### config.mk
export PLATFORM = ihp-sg13g2
export DESIGN_NAME = bt_uart_rx
export DESIGN_NICKNAME = d
export VERILOG_FILES = /design/src/rtl/bt_uart_rx.sv
export SDC_FILE = /design/constraint.sdc
export NUM_CORES = 1
export LEC_CHECK = 0
export ABC_AREA = 1
export BUFFER_PORTS_ARGS = -buffer_cell sg13g2_buf_2
export CORE_MARGIN = 35
export CORE_UTILIZATION = 55
export CTS_CLUSTER_SIZE = 5
export DETAILED_ROUTE_END_ITERATION = 8
export PLACE_DENSITY = 0.87
export SLEW_MARGIN = 15
export SYNTH_ARGS = -nofsm -noshare
export SYNTH_HDL_FRONTEND = slang
export SYNTH_SLANG_ARGS = --single-unit
### constraint.sdc
create_clock -name clk -period 1.65 [get_ports clk]
set_input_delay 0.0825 -clock clk [delete_from_list [all_inputs] [get_ports clk]]
set_output_delay 0.0825 -clock clk [all_outputs]
set_load 0.02 [all_outputs]
### src/rtl/bt_uart_rx.sv
// bt_uart_rx: 16x oversampled UART receiver, show-ahead byte FIFO, sticky errors.
// Ports: clk, reset_n, rxd in; out_data/out_valid/out_ready byte stream;
// fifo_count; frame_err, overrun, parity_err; clr_err. Macro: BT_UART_RX_PARITY_EN.
module bt_uart_rx #(
  parameter int CLK_HZ     = 50000000,
  parameter int BAUD       = 115200,
  parameter int FIFO_DEPTH = 16
) (
  input  logic                        clk,
  input  logic                        reset_n,
  input  logic                        rxd,
  output logic [7:0]                  out_data,
  output logic                        out_valid,
  input  logic                        out_ready,
  output logic [$clog2(FIFO_DEPTH):0] fifo_count,
  output logic                        frame_err,
  output logic                        overrun,
  output logic                        parity_err,
  input  logic                        clr_err
);
  localparam int DIV_R = (CLK_HZ + 8 * BAUD) / (16 * BAUD);
  localparam int DIV   = (DIV_R < 1) ? 1 : DIV_R;
  localparam int PW    = (DIV > 1) ? $clog2(DIV) : 1;
  localparam int AW    = $clog2(FIFO_DEPTH);
  localparam logic [PW-1:0] PSC_TOP = PW'(DIV - 1);
  localparam logic [AW:0]   FULL    = (AW + 1)'(FIFO_DEPTH);

  typedef enum logic [2:0] {
    S_IDLE,
    S_START,
    S_DATA,
    S_STOP,
    S_WAIT
`ifdef BT_UART_RX_PARITY_EN
    , S_PARITY
`endif
  } state_t;

  state_t        state;
  logic          rx_m;
  logic          rxs;
  logic          rxs_q;
  logic [PW-1:0] psc;
  logic          tick;
  logic          mid;
  logic          last;
  logic [3:0]    tc;
  logic [2:0]    bc;
  logic [7:0]    sh;
  logic          good;
  logic          push;
  logic          pop;
  logic          wr_en;
  logic          full;
  logic [AW-1:0] wp;
  logic [AW-1:0] rp;
  logic [7:0]    mem [FIFO_DEPTH];

  // rxs_q is the previous synchronized level, used only for edge detect
  always_ff @(posedge clk or negedge reset_n) begin
    if (!reset_n) begin
      rx_m  <= 1'b1;
      rxs   <= 1'b1;
      rxs_q <= 1'b1;
    end else begin
      rx_m  <= rxd;
      rxs   <= rx_m;
      rxs_q <= rxs;
    end
  end

  // held at zero in IDLE so bit phase starts at the start edge
  always_ff @(posedge clk or negedge reset_n) begin
    if (!reset_n)
      psc <= '0;
    else if (state == S_IDLE || psc == PSC_TOP)
      psc <= '0;
    else
      psc <= psc + 1'b1;
  end

  assign tick = (state != S_IDLE) && (psc == PSC_TOP);
  assign mid  = tick && (tc == 4'd7);
  assign last = tick && (tc == 4'd15);

`ifdef BT_UART_RX_PARITY_EN
  logic bad;
  assign good = !bad;
`else
  assign good = 1'b1;
  assign parity_err = 1'b0;
`endif

  assign push = (state == S_STOP) && last && rxs && good;

  always_ff @(posedge clk or negedge reset_n) begin
    if (!reset_n) begin
      state     <= S_IDLE;
      tc        <= '0;
      bc        <= '0;
      sh        <= '0;
      frame_err <= 1'b0;
`ifdef BT_UART_RX_PARITY_EN
      bad        <= 1'b0;
      parity_err <= 1'b0;
`endif
    end else begin
      if (clr_err) begin
        frame_err <= 1'b0;
`ifdef BT_UART_RX_PARITY_EN
        parity_err <= 1'b0;
`endif
      end
      if (tick)
        tc <= tc + 4'd1;
      unique case (state)
        S_IDLE: begin
          if (rxs_q && !rxs) begin
            tc    <= '0;
            bc    <= '0;
            state <= S_START;
`ifdef BT_UART_RX_PARITY_EN
            bad   <= 1'b0;
`endif
          end
        end
        S_START: begin
          if (mid) begin
            if (rxs) begin
              state <= S_IDLE;
            end else begin
              tc    <= '0;
              state <= S_DATA;
            end
          end
        end
        S_DATA: begin
          if (last) begin
            sh <= {rxs, sh[7:1]};
            bc <= bc + 3'd1;
            if (bc == 3'd7) begin
`ifdef BT_UART_RX_PARITY_EN
              state <= S_PARITY;
`else
              state <= S_STOP;
`endif
            end
          end
        end
`ifdef BT_UART_RX_PARITY_EN
        S_PARITY: begin
          if (last) begin
            if (^{sh, rxs}) begin
              bad        <= 1'b1;
              parity_err <= 1'b1;
            end
            state <= S_STOP;
          end
        end
`endif
        S_STOP: begin
          if (last) begin
            if (rxs) begin
              state <= S_IDLE;
            end else begin
              frame_err <= 1'b1;
              state     <= S_WAIT;
            end
          end
        end
        S_WAIT: begin
          if (rxs)
            state <= S_IDLE;
        end
        default: state <= S_IDLE;
      endcase
    end
  end

  assign full      = (fifo_count == FULL);
  assign out_valid = (fifo_count != '0);
  assign out_data  = mem[rp];
  assign pop       = out_valid && out_ready;
  // a pop in the same cycle frees the slot a full FIFO would lack
  assign wr_en     = push && (!full || pop);

  always_ff @(posedge clk or negedge reset_n) begin
    if (!reset_n) begin
      wp         <= '0;
      rp         <= '0;
      fifo_count <= '0;
      overrun    <= 1'b0;
      mem        <= '{default: '0};
    end else begin
      if (wr_en) begin
        mem[wp] <= sh;
        wp      <= wp + 1'b1;
      end
      if (pop)
        rp <= rp + 1'b1;
      if (wr_en && !pop)
        fifo_count <= fifo_count + 1'b1;
      else if (!wr_en && pop)
        fifo_count <= fifo_count - 1'b1;
      if (clr_err)
        overrun <= 1'b0;
      if (push && !wr_en)
        overrun <= 1'b1;
    end
  end
endmodule

# Word level (Yosys, flattened, before mapping)
# Index checks and enable logic that the tools add are counted.
dict set report word_totals {
  out_inout_bits 17
  reg_bits 169
  inputBits 5
}
dict set report classes {
  muxes 32
  n_lt_le_gt_ge 3
  reduce_logical 27
  eq_ne 15
  n_addsub 7
  bitwise_logic 2
}
# operator count
set ops {}
lappend ops {{bitwise mux 128 bit} 1}
lappend ops {{binary-select mux 8 bit (select 4 bit)} 1}
lappend ops {{demux 8 bit (select 4 bit)} 1}
lappend ops {{2-to-1 mux 3 bit} 9}
lappend ops {{2-to-1 mux 8 bit} 3}
lappend ops {{2-to-1 mux 4 bit} 4}
lappend ops {{2-to-1 mux 5 bit} 3}
lappend ops {{one-hot mux 3 bit (5 select lines)} 1}
lappend ops {{adder 4 x 1 -> 4 bit, second input constant} 3}
lappend ops {{logical AND 1 bit} 12}
lappend ops {{adder 5 x 1 -> 5 bit, second input constant} 2}
lappend ops {{equality test 5 bit, second input constant} 2}
lappend ops {{greater-or-equal comparator 5 bit, second input constant} 2}
lappend ops {{inequality test 2 bit, second input constant} 5}
lappend ops {{NOT 4 -> 5 bit} 2}
lappend ops {{one-hot mux 4 bit (2 select lines)} 1}
lappend ops {{equality test 3 x 2 -> 1 bit, second input constant} 2}
lappend ops {{equality test 3 bit, second input constant} 2}
lappend ops {{2-to-1 mux 1 bit} 6}
lappend ops {{one-hot mux 3 bit (2 select lines)} 1}
lappend ops {{AND reduction 6 bit} 1}
lappend ops {{nonzero test 2 bit} 3}
lappend ops {{< comparator 5 x 1 -> 1 bit, second input constant} 1}
lappend ops {{nonzero test 5 bit} 1}
lappend ops {{13 further kinds} 17}

# Longest topological paths before layout
# Gate-level depths: netlist of the first run.
dict set report logic_depth {
  word_depth 10
  depth_mapped 16
  depth_no_buf 16
}

# Worst setup path after synthesis of the first run
# OpenSTA, ideal clock, no wires.
dict set report synth_path {
  path_type {reg2reg}
  startpoint {register psc[3]}
  endpoint {register mem[65] (netlist name)}
  setup_time_ns 0.127
  arrival_ns 1.496
  path_slack_ns 0.028
  period_less_slack_ns 1.622
  stages_incl_launch_ff 14
  cell_sequence {dfrbpq_1 inv_4 nor2_2 nor2b_2 nand4_1 nor2_2 nand3_1 nor2_2 buf_8 inv_8 nor3_2 nand2_2 buf_8 o21ai_1}
}
dict set report synth_between {
  elab_chain_cells 6
}
# item line
set synth_lines {}
lappend synth_lines {{from (decl)} 43} ;# logic [PW-1:0] psc;
lappend synth_lines {{from (signal assigned)} 79} ;# psc <= psc + 1'b1;
lappend synth_lines {{equality test 5 bit} 82} ;# assign tick = (state != S_IDLE) && (psc == PSC_TOP);
lappend synth_lines {{logical AND 1 bit} 82}
lappend synth_lines {{logical AND 1 bit} 84} ;# assign last = tick && (tc == 4'd15);
lappend synth_lines {{logical AND 1 bit (2 in series)} 94} ;# assign push = (state == S_STOP) && last && rxs && good;
lappend synth_lines {{logical AND 1 bit} 185} ;# assign wr_en = push && (!full || pop);
lappend synth_lines {{to (signal, indexed assignment)} 196} ;# mem[wp] <= sh;
lappend synth_lines {{to (decl)} 57} ;# logic [7:0] mem [FIFO_DEPTH];
# No other way between the ends.
# A chain may end at the register's enable or synchronous reset.

# Worst setup path after layout of the first run
dict set report layout_path {
  startpoint {register psc[2]}
  endpoint {register mem[11] (netlist name)}
}
# Same word-level chain as after synthesis.

==> impl_metrics.ini, run 1 <==
[timing]
setup_ws_ns = -0.150
fmax_ghz = 0.555
drv_slew = 0
fin_worst_skew_ns = 0.00855
max_slew_margin = 0.838
setup_viol = 126
hold_viol = 0
worstMarginPinSlew_ns = 0.406
fin_crit_sh = 1.09
rsz0062_at_grt = true
drv_fanout = 1
period_minus_slack_ns = 1.80

[layout]
layoutNonFillerInstCount = 1083
final_nets = 1081
syn_to_final_growth_pct = 25.6
layout-drive-gt1-share = 0.229
antenna_cells = 0

[setup_path]
cp.arrival_ns = 2.03
path_class = register to register
rrSetupSlack_ns = -0.15
cp_data_required_time_ns = 1.88
start_kind = register
cp_max_fo = 6
setup.worst_path.end_class = register

[place]
dp_cells = 971
gp_congestion = 0.512
dp_slack_ns = -0.149
dp_hpwl_mm = 19.9
port_buffers = 20

[logic_synthesis]
ys_top_cells_by_count = o21ai_1, nand2_1, dfrbpq_1, nor2_1, inv_1
synth_fp_nets = 874
synth_cell_type_count = 31
ys_seq_area_frac = 0.575
syn_area_mm2 = 0.0144
yosysMostFrequentCell = o21ai_1
yosys_register_bits = 169
synthTopCellsByArea = dfrbpq_1, o21ai_1, nand2_1
synth_top_cell_area_share = 0.575
syn_inst = 869
yosys_warnings = 1
yosysTopAreaCell = dfrbpq_1
synth_top_flop_cell = dfrbpq_1
syn_area_per_cell_um2 = 16.6

[grt]
grtUsageTotal = 0.0693
grt_max_degree = 17
grt_pass1_wl_mm = 44.8
grt_pass1_vias = 6749
grt_overflow = 0
grt_antenna_before_repair = 0

[status]
violations = fanout limit, setup timing
status = finished, violations left

[floorplan]
n_tap_cell = 0
rows = 42
fp.dieArea_mm2 = 0.0537
start_util = 0.561
die_w_um = 232
coreArea_mm2 = 0.0257
die_y_um = 232
ios = 22

[drt]
ant_nets = 0
dr.pass1.iters = 4
wire_per_inst_um = 30.5
via_count = 7639
drtIter0Drc = 633
wirelength_mm = 33.0
drcViolationCount = 0
drt-vias-per-instance = 7.05

[hold_path]
hold_class = primary input to async pin

[clock_network]
cts_tree = built
cts-root-buf = buf_8
cts_buffer_depth = 3
h-tree-depth = 5
path_clk_slew_ns = 0.03
cts.sink_count = 169
clock_latency_ns = 0.37
cts_buffers = 49

[flow_run]
maxCapViolCount = 0

[power]
p_leak_nw = 645
pwr_density_cell_mw_per_mm2 = 723
irDropWorstVdd_mv = 11.5
registers in the layout, summed over array words and instances (netlist names), 3 cells and up:
register    flops
psc             5
wp              4
mem           128
tc              4
sh              8
bc              3
fifo_count      5
rp              4
state           3
per-layer routing:
metal / track usage / wire, µm
Metal4: 0.00276 / 3540
Metal2: 0.173 / 16100
Metal5: 0 / 42
Metal3: 0.108 / 13300
stage by stage:
step | cell area [µm²] | total power [mW] | util | TNS (ns) | hold slack [ns]
after floorplan | 14400 | 7.33 | - | 0 | 0.133
after global placement | 15200 | 8.20 | 0.591 | -0.187 | 0.189
after detailed placement | 15200 | 8.25 | 0.591 | -1.85 | 0.187
after CTS | 17100 | 12.5 | 0.666 | -0.280 | 0.124
after global routing | 18100 | 13.5 | 0.705 | -25.84 | 0.158
final | 18100 | 13.1 | 0.705 | -7.46 | 0.161
cell usage in the layout (no fill, tap or decap), drive strengths merged:
cell type,n
mux2,2
nor2,46
xnor2,5
tielo,1
nor3,16
dlygate4sd3,3
dfrbpq,169
a22oi,12
nand2,190
nand4,9
and2,1
nor4,3
o21ai,180
a21oi,34
nand3b,1
nand3,34
inv,64
nand2b,35
buf,256
nor2b,5
a221oi,17
timing repair:
| action | in CTS | in global routing |
|---|---|---|
| pin swaps | 5 | 30 |
| setup buffers | 14 | 42 |
| cloned | 0 | 0 |
| gates resized for setup | 37 | 131 |
| hold buffers | 3 | 0 |
| hold endpoints to repair | 3 | 0 |
| endpoints found under the setup margin | 85 | 148 |
final cells by class:
type	count	area [µm²]
Tie cell	1	7.26
Timing Repair Buffer	210	2490
Multi-Input combinational cell	590	5400
Fill cell	1009	7590
Clock buffer	49	1500
Sequential cell	169	8290
Clock inverter	9	49.0
Inverter	55	363
report_power, final:
part	total (mW)	switching [mW]	internal, mW
clock	4.27	1.38	2.89
combinational	2.82	1.72	1.10
sequential	5.98	0.136	5.85
total	13.1	3.24	9.83
final timing paths:
| kind | start | to | depth (start not counted) |
|---|---|---|---|
| max in group asynchronous | reset_n | mem[86] | 4 |
| min in group clk | rxd | rx_m | 3 |
| setup reg to reg | psc[2] | mem[11] | 14 |
| setup / recovery | psc[2] | mem[11] | 14 |
| hold reg to reg | rx_m | rxs | 0 |
| hold / removal | reset_n | mem[47] | 2 |
cell families after synthesis:
| logic type | share of synthesized area |
|---|---|
| multiplexers | 0.00252 |
| XOR/XNOR | 0.00504 |
| buffers and inverters | 0.0620 |
| AO/OA/AOI/OAI | 0.161 |
| AND/OR/NAND/NOR | 0.194 |
| flip-flops | 0.575 |
| other | 0.000504 |
critical path, stage by stage, from the launching register on:
cell and delay [ns]:
dfrbpq_2 0.19, inv_4 0.03, nand3_1 0.09, nor2b_2 0.07, nand4_1 0.16, nor2_2 0.10, nand3_1 0.13, nor2_2 0.14
buf_2 0.12, buf_8 0.07, nand4_1 0.15, buf_2 0.15, buf_1 0.08, buf_4 0.09, o21ai_1 0.10
Power figures use the tool's default switching activity.
==> run 2: changes to the inputs <==
--- a/config.mk
+++ b/config.mk
@@ -5,8 +5,7 @@
 export SDC_FILE = /design/constraint.sdc
 export NUM_CORES = 1
 export LEC_CHECK = 0
-export ABC_AREA = 1
-export BUFFER_PORTS_ARGS = -buffer_cell sg13g2_buf_2
+export BUFFER_PORTS_ARGS = -buffer_cell sg13g2_buf_4
 export CORE_MARGIN = 35
 export CORE_UTILIZATION = 55
 export CTS_CLUSTER_SIZE = 5
@@ -16,3 +15,4 @@
 export SYNTH_ARGS = -nofsm -noshare
 export SYNTH_HDL_FRONTEND = slang
 export SYNTH_SLANG_ARGS = --single-unit
+export TNS_END_PERCENT = 30
==> impl_metrics.ini, run 2 <==
[drt]
wire_per_inst_um = 35.7
drtIter0Drc = 245
drt-vias-per-instance = 7.08
wl_metal2_mm = 13.7
metal3WireLength_mm = 10.9
ant_nets = 0
drcViolationCount = 0
dr.pass1.iters = 4
via_count = 5020
wl_metal4_um = 632
wirelength_mm = 25.3

[setup_path]
cp_slowest_cell = or4_1
cp_max_fo = 4
path_class = register to register
crit_top_cell = or4_1
cp_data_required_time_ns = 1.90
start_kind = register
max_stage_delay_ns = 0.28
cp.arrival_ns = 1.83
rr_worst_depth = 6
cp_cell_sequence = nand4_1 -> or4_1 -> or4_1 -> nor3_2 -> buf_2 -> mux2_1
setup.worst_path.end_class = register
r2r_start = tc[2]
setup.worst_path.start = tc[2]

[layout]
reg.largest.list = mem x128, sh x8
antenna_cells = 0
final_nets = 707
layout-drive-gt1-share = 0.166
top_register = mem
final_cell_mix = dfrbpq_1, mux2_1, buf_1, mux4_1, buf_8
fillCellCount = 988
largest_reg_flops = 128
syn_to_final_growth_pct = 17.1
layoutNonFillerInstCount = 709
final_common_cell = dfrbpq_1

[logic_synthesis]
synth_fp_nets = 582
synth_top_flop_cell = dfrbpq_1
ys_seq_area_frac = 0.577
synth_cell_type_count = 30
yosys_warnings = 1
yosys_register_bits = 169
ys_top_cells_by_count = dfrbpq_1, mux2_1, buf_1, mux4_1, nand2_1
syn_inst = 577
synth_top_cell_area_share = 0.577
synthTopCellsByArea = dfrbpq_1, mux2_1, mux4_1
yosysMostFrequentCell = dfrbpq_1
yosysTopAreaCell = dfrbpq_1
syn_area_mm2 = 0.0144
syn_area_per_cell_um2 = 24.9

[hold_path]
hold_class = primary input to register
holdPathStages = 5
worstHoldStart = out_ready

[power]
pwr_density_cell_mw_per_mm2 = 723
irDropWorstVdd_mv = 8.50
p_comb_frac = 0.155
switching_power_mw = 2.22
p_seq_frac = 0.496
power_mw = 12.2
p_leak_nw = 658
intPower_mw = 9.93
swShare = 0.182
clkPwrFrac = 0.349

[floorplan]
coreArea_mm2 = 0.0250
start_util = 0.574
rows = 41
die_y_um = 232
die_w_um = 232
n_tap_cell = 0
fp.dieArea_mm2 = 0.0536
ios = 22

[clock_network]
cts_buffer_depth = 3
cts.sink_count = 169
clock_latency_ns = 0.38
path_clk_slew_ns = 0.03
cts_buffers = 49
cts_tree = built
h-tree-depth = 5
cts-root-buf = buf_8

[timing]
worstMarginPinSlew_ns = 0.454
drv_fanout = 1
fin_crit_sh = 0.958
max_slew_margin = 0.819
setup_viol = 0
rsz0062_at_grt = true
hold_viol = 0
fmax_ghz = 0.632
period_minus_slack_ns = 1.58
fin_worst_skew_ns = 0.0144
drv_slew = 0

[grt]
grt_pass1_wl_mm = 39.3
grt_pass1_vias = 5358
grt_overflow = 0
grtUsageTotal = 0.0619
grt_antenna_before_repair = 0
grt_max_degree = 17

[place]
dp_hpwl_mm = 17.7
port_buffers = 20
gp_congestion = 0.488
dp_cells = 643

[status]
status = finished, violations left
violations = fanout limit

[flow_run]
maxCapViolCount = 0
[run 2: cell count changes in the layout (fill, tap and decap cells not counted), moves of 35 or more]
cell     before  now
mux4_1        0   35
nand2_2      48    0
nand2_1     142   21
mux2_1        2  144
o21ai_1     180   20
buf_8        79   35
[run 2: worst paths after layout]
| kind | endpoint | slack (ns) |
|---|---|---|
| worst max-delay path | mem[88] | 0.07 |
| worst min-delay path | fifo_count[4] | 0.04 |
| worst max register to register | mem[88] | 0.07 |
| worst min register to register | rxs | 0.20 |
| max in group asynchronous | mem[52] | 0.68 |
| min in group asynchronous | fifo_count[2] | 0.29 |
[run 2: cell families after synthesis]
| kind of cell | share of synthesized area |
|---|---|
| flops | 0.577 |
| xor+xnor | 0.0192 |
| other cells | 0.000506 |
| mux | 0.275 |
| simple gates | 0.0702 |
| compound gates | 0.0235 |
| buf+inv | 0.0348 |
[run 2: final cells by class]
cell class | count | area (µm²) | share of cell area
Sequential cell | 169 | 8280 | 0.493
Tie cell | 1 | 7.26 | 0.000432
Clock inverter | 9 | 49.0 | 0.00291
Inverter | 7 | 38.1 | 0.00227
Clock buffer | 49 | 1500 | 0.0895
Multi-Input combinational cell | 341 | 5630 | 0.335
Timing Repair Buffer | 133 | 1300 | 0.0771
[run 2: per-layer routing]
layer,track usage,share of wire
Metal2,0.155,0.54
Metal3,0.0979,0.43
Metal4,0.000473,0.025
Metal5,0,0
[run 2: what timing repair did]
item                                    in CTS  in global routing
endpoints found under the hold margin        7                  0
pin swaps                                    1                  5
hold buffers                                 3                  0
gates resized for setup                     13                 19
setup buffers                                1                  4
endpoints found under the setup margin      64                104
[run 2: worst max-delay path, delay by kind of cell, from the launching register on]
kind / cells / cell delay [ns]
mux: 1 / 0.18
buf+inv: 1 / 0.16
flops: 1 / 0.23
simple gates: 4 / 0.89
[run 2: power groups by stage]
stage | Combinational (mW) | Clock (mW) | Sequential, mW
global placement | 1.81 | 0 | 6.04
floorplan | 1.51 | 0 | 5.95
finish | 1.88 | 4.24 | 6.03
CTS | 1.87 | 4.26 | 6.02
global route | 1.97 | 4.45 | 6.04
detailed placement | 1.84 | 0 | 6.06
[run 2: per-stage QoR]
| step | worst slack [ns] | TNS, ns | util | area [µm²] | hold slack [ns] |
|---|---|---|---|---|---|
| floorplan | 0.181 | 0 | - | 14400 | 0.133 |
| global placement | 0.0280 | 0 | 0.601 | 15000 | 0.188 |
| detailed placement | -0.0376 | -0.417 | 0.601 | 15000 | 0.189 |
| CTS | -0.0205 | -0.0776 | 0.668 | 16700 | 0.00686 |
| global route | -0.0283 | -0.320 | 0.672 | 16800 | 0.0194 |
| finish | 0.0687 | 0 | 0.672 | 16800 | 0.0423 |
==> run 3: changes to the inputs <==
--- a/config.mk
+++ b/config.mk
@@ -7,10 +7,11 @@
 export LEC_CHECK = 0
 export BUFFER_PORTS_ARGS = -buffer_cell sg13g2_buf_4
 export CORE_MARGIN = 35
-export CORE_UTILIZATION = 55
+export CORE_UTILIZATION = 56
+export CTS_BUF_LIST = sg13g2_buf_4
 export CTS_CLUSTER_SIZE = 5
 export DETAILED_ROUTE_END_ITERATION = 8
-export PLACE_DENSITY = 0.87
+export PLACE_DENSITY = 0.88
 export SLEW_MARGIN = 15
 export SYNTH_ARGS = -nofsm -noshare
 export SYNTH_HDL_FRONTEND = slang
==> impl_metrics.ini, run 3 (synthesis results as in run 2) <==
[layout]
final_common_cell = dfrbpq_1
reg.largest.list = mem x128, sh x8
stdcell_area_mm2 = 0.0160
layoutNonFillerInstCount = 712
antenna_cells = 0
final_nets = 710
top_register = mem
layout-drive-gt1-share = 0.153
fillCellCount = 1058
syn_to_final_growth_pct = 11.2
largest_reg_flops = 128
final_cell_mix = dfrbpq_1, mux2_1, buf_1, buf_4, mux4_1

[drt]
drcViolationCount = 0
drtIter0Drc = 336
ant_nets = 0
wl_metal4_um = 929
via_count = 5157
drt-vias-per-instance = 7.24
metal3WireLength_mm = 11.1
wire_per_inst_um = 35.5
wirelength_mm = 25.3
wl_metal2_mm = 13.3
dr.pass1.iters = 4

[setup_path]
rrSetupSlack_ns = 0.07
cp_cell_sequence = nand2b_1 -> or3_1 -> or4_1 -> nor4_1 -> buf_2 -> mux2_1
setup.worst_path.end_class = register
setup.worst_path.start = psc[2]
crit_family = simple AND/OR/NAND/NOR gates
path_class = register to register
r2r_end = mem[121]
start_kind = register
cp_data_required_time_ns = 1.92
cp_slowest_cell = or4_1
max_stage_delay_ns = 0.28
critPathBufInv = 1
cp_max_fo = 5
rr_worst_depth = 6
r2r_start = psc[2]
cp.arrival_ns = 1.85

[place]
place_area_mm2 = 0.0151
gp_congestion = 0.491
dp_hpwl_mm = 18.4
port_buffers = 20
dp_cells = 648

[floorplan]
rows = 41
coreArea_mm2 = 0.0248
die_w_um = 230
n_tap_cell = 0
start_util = 0.579
ios = 22
fp.dieArea_mm2 = 0.0529
die_y_um = 230

[clock_network]
cts_buffers = 49
path_clk_slew_ns = 0.05
h-tree-depth = 5
cts.sink_count = 169
cts-root-buf = buf_4
cts_tree = built
cts_buffer_depth = 3
clock_latency_ns = 0.40

[status]
status = finished, violations left
violations = fanout limit

[timing]
fin_setup_tns_ns = 0
setup_viol = 0
worstMarginPinSlew_ns = 0.421
drv_fanout = 1
hold_viol = 0
fmax_ghz = 0.632
period_minus_slack_ns = 1.58
drv_slew = 0
fin_worst_skew_ns = 0.0176
max_slew_margin = 0.832
rsz0062_at_grt = true
fin_crit_sh = 0.959

[grt]
grt_pass1_wl_mm = 38.9
grt_antenna_before_repair = 0
grtUsageTotal = 0.0640
grt_overflow = 0
grt_max_degree = 17
grt_pass1_vias = 5331

[power]
irDropWorstVdd_mv = 4.15
pwr_density_cell_mw_per_mm2 = 626
power_mw = 9.99
p_leak_nw = 663

[hold_path]
hold_class = primary input to async pin

[flow_run]
maxCapViolCount = 0
[run 3: power by group]
group,total [mW],internal [mW],switching (mW)
clock,2.12,1.10,1.01
sequential,5.97,5.79,0.175
combinational,1.90,1.22,0.687
[run 3: cell type report]
type	instances	area, µm²	area share
sequential	169	8280	0.519
multi-input combinational	341	5570	0.349
timing repair buffer	136	1300	0.0816
clock buffer	49	711	0.0446
clock inverter	9	49.0	0.00307
inverter	7	38.1	0.00239
tie	1	7.26	0.000455
[run 3: per-stage QoR]
stage,hold slack (ns),util,setup slack (ns)
floorplan,0.133,-,0.181
global placement,0.188,0.608,0.0644
detailed placement,0.188,0.608,-0.0342
CTS,0.0504,0.642,0.00591
global route,0.0253,0.644,-0.00961
finish,0.0600,0.644,0.0674
[run 3: per-layer routing]
metal	share of wire	vias up	track usage
Metal5	0	-	0
Metal1	-	2527	-
Metal4	0.037	0	0.000165
Metal3	0.44	150	0.103
Metal2	0.52	2480	0.158
[run 3: what timing repair did]
action | CTS | global route
gates cloned | 0 | 0
hold buffers | 3 | 0
pin swaps | 1 | 1
endpoints found under the hold margin | 5 | 0
setup endpoints to repair | 41 | 129
setup buffers | 1 | 2
gates resized for setup | 7 | 19
[run 3: worst max path at each step]
| stage | to | slack [ns] | depth (start not counted) |
|---|---|---|---|
| finish | mem[121] | 0.07 | 6 |
| global route | mem[85] | -0.01 | 7 |
| CTS | mem[92] | 0.006 | 6 |
| detailed placement | mem[104] | -0.03 | 6 |
| global placement | mem[81] | 0.06 | 7 |
| floorplan | mem[105] | 0.18 | 6 |
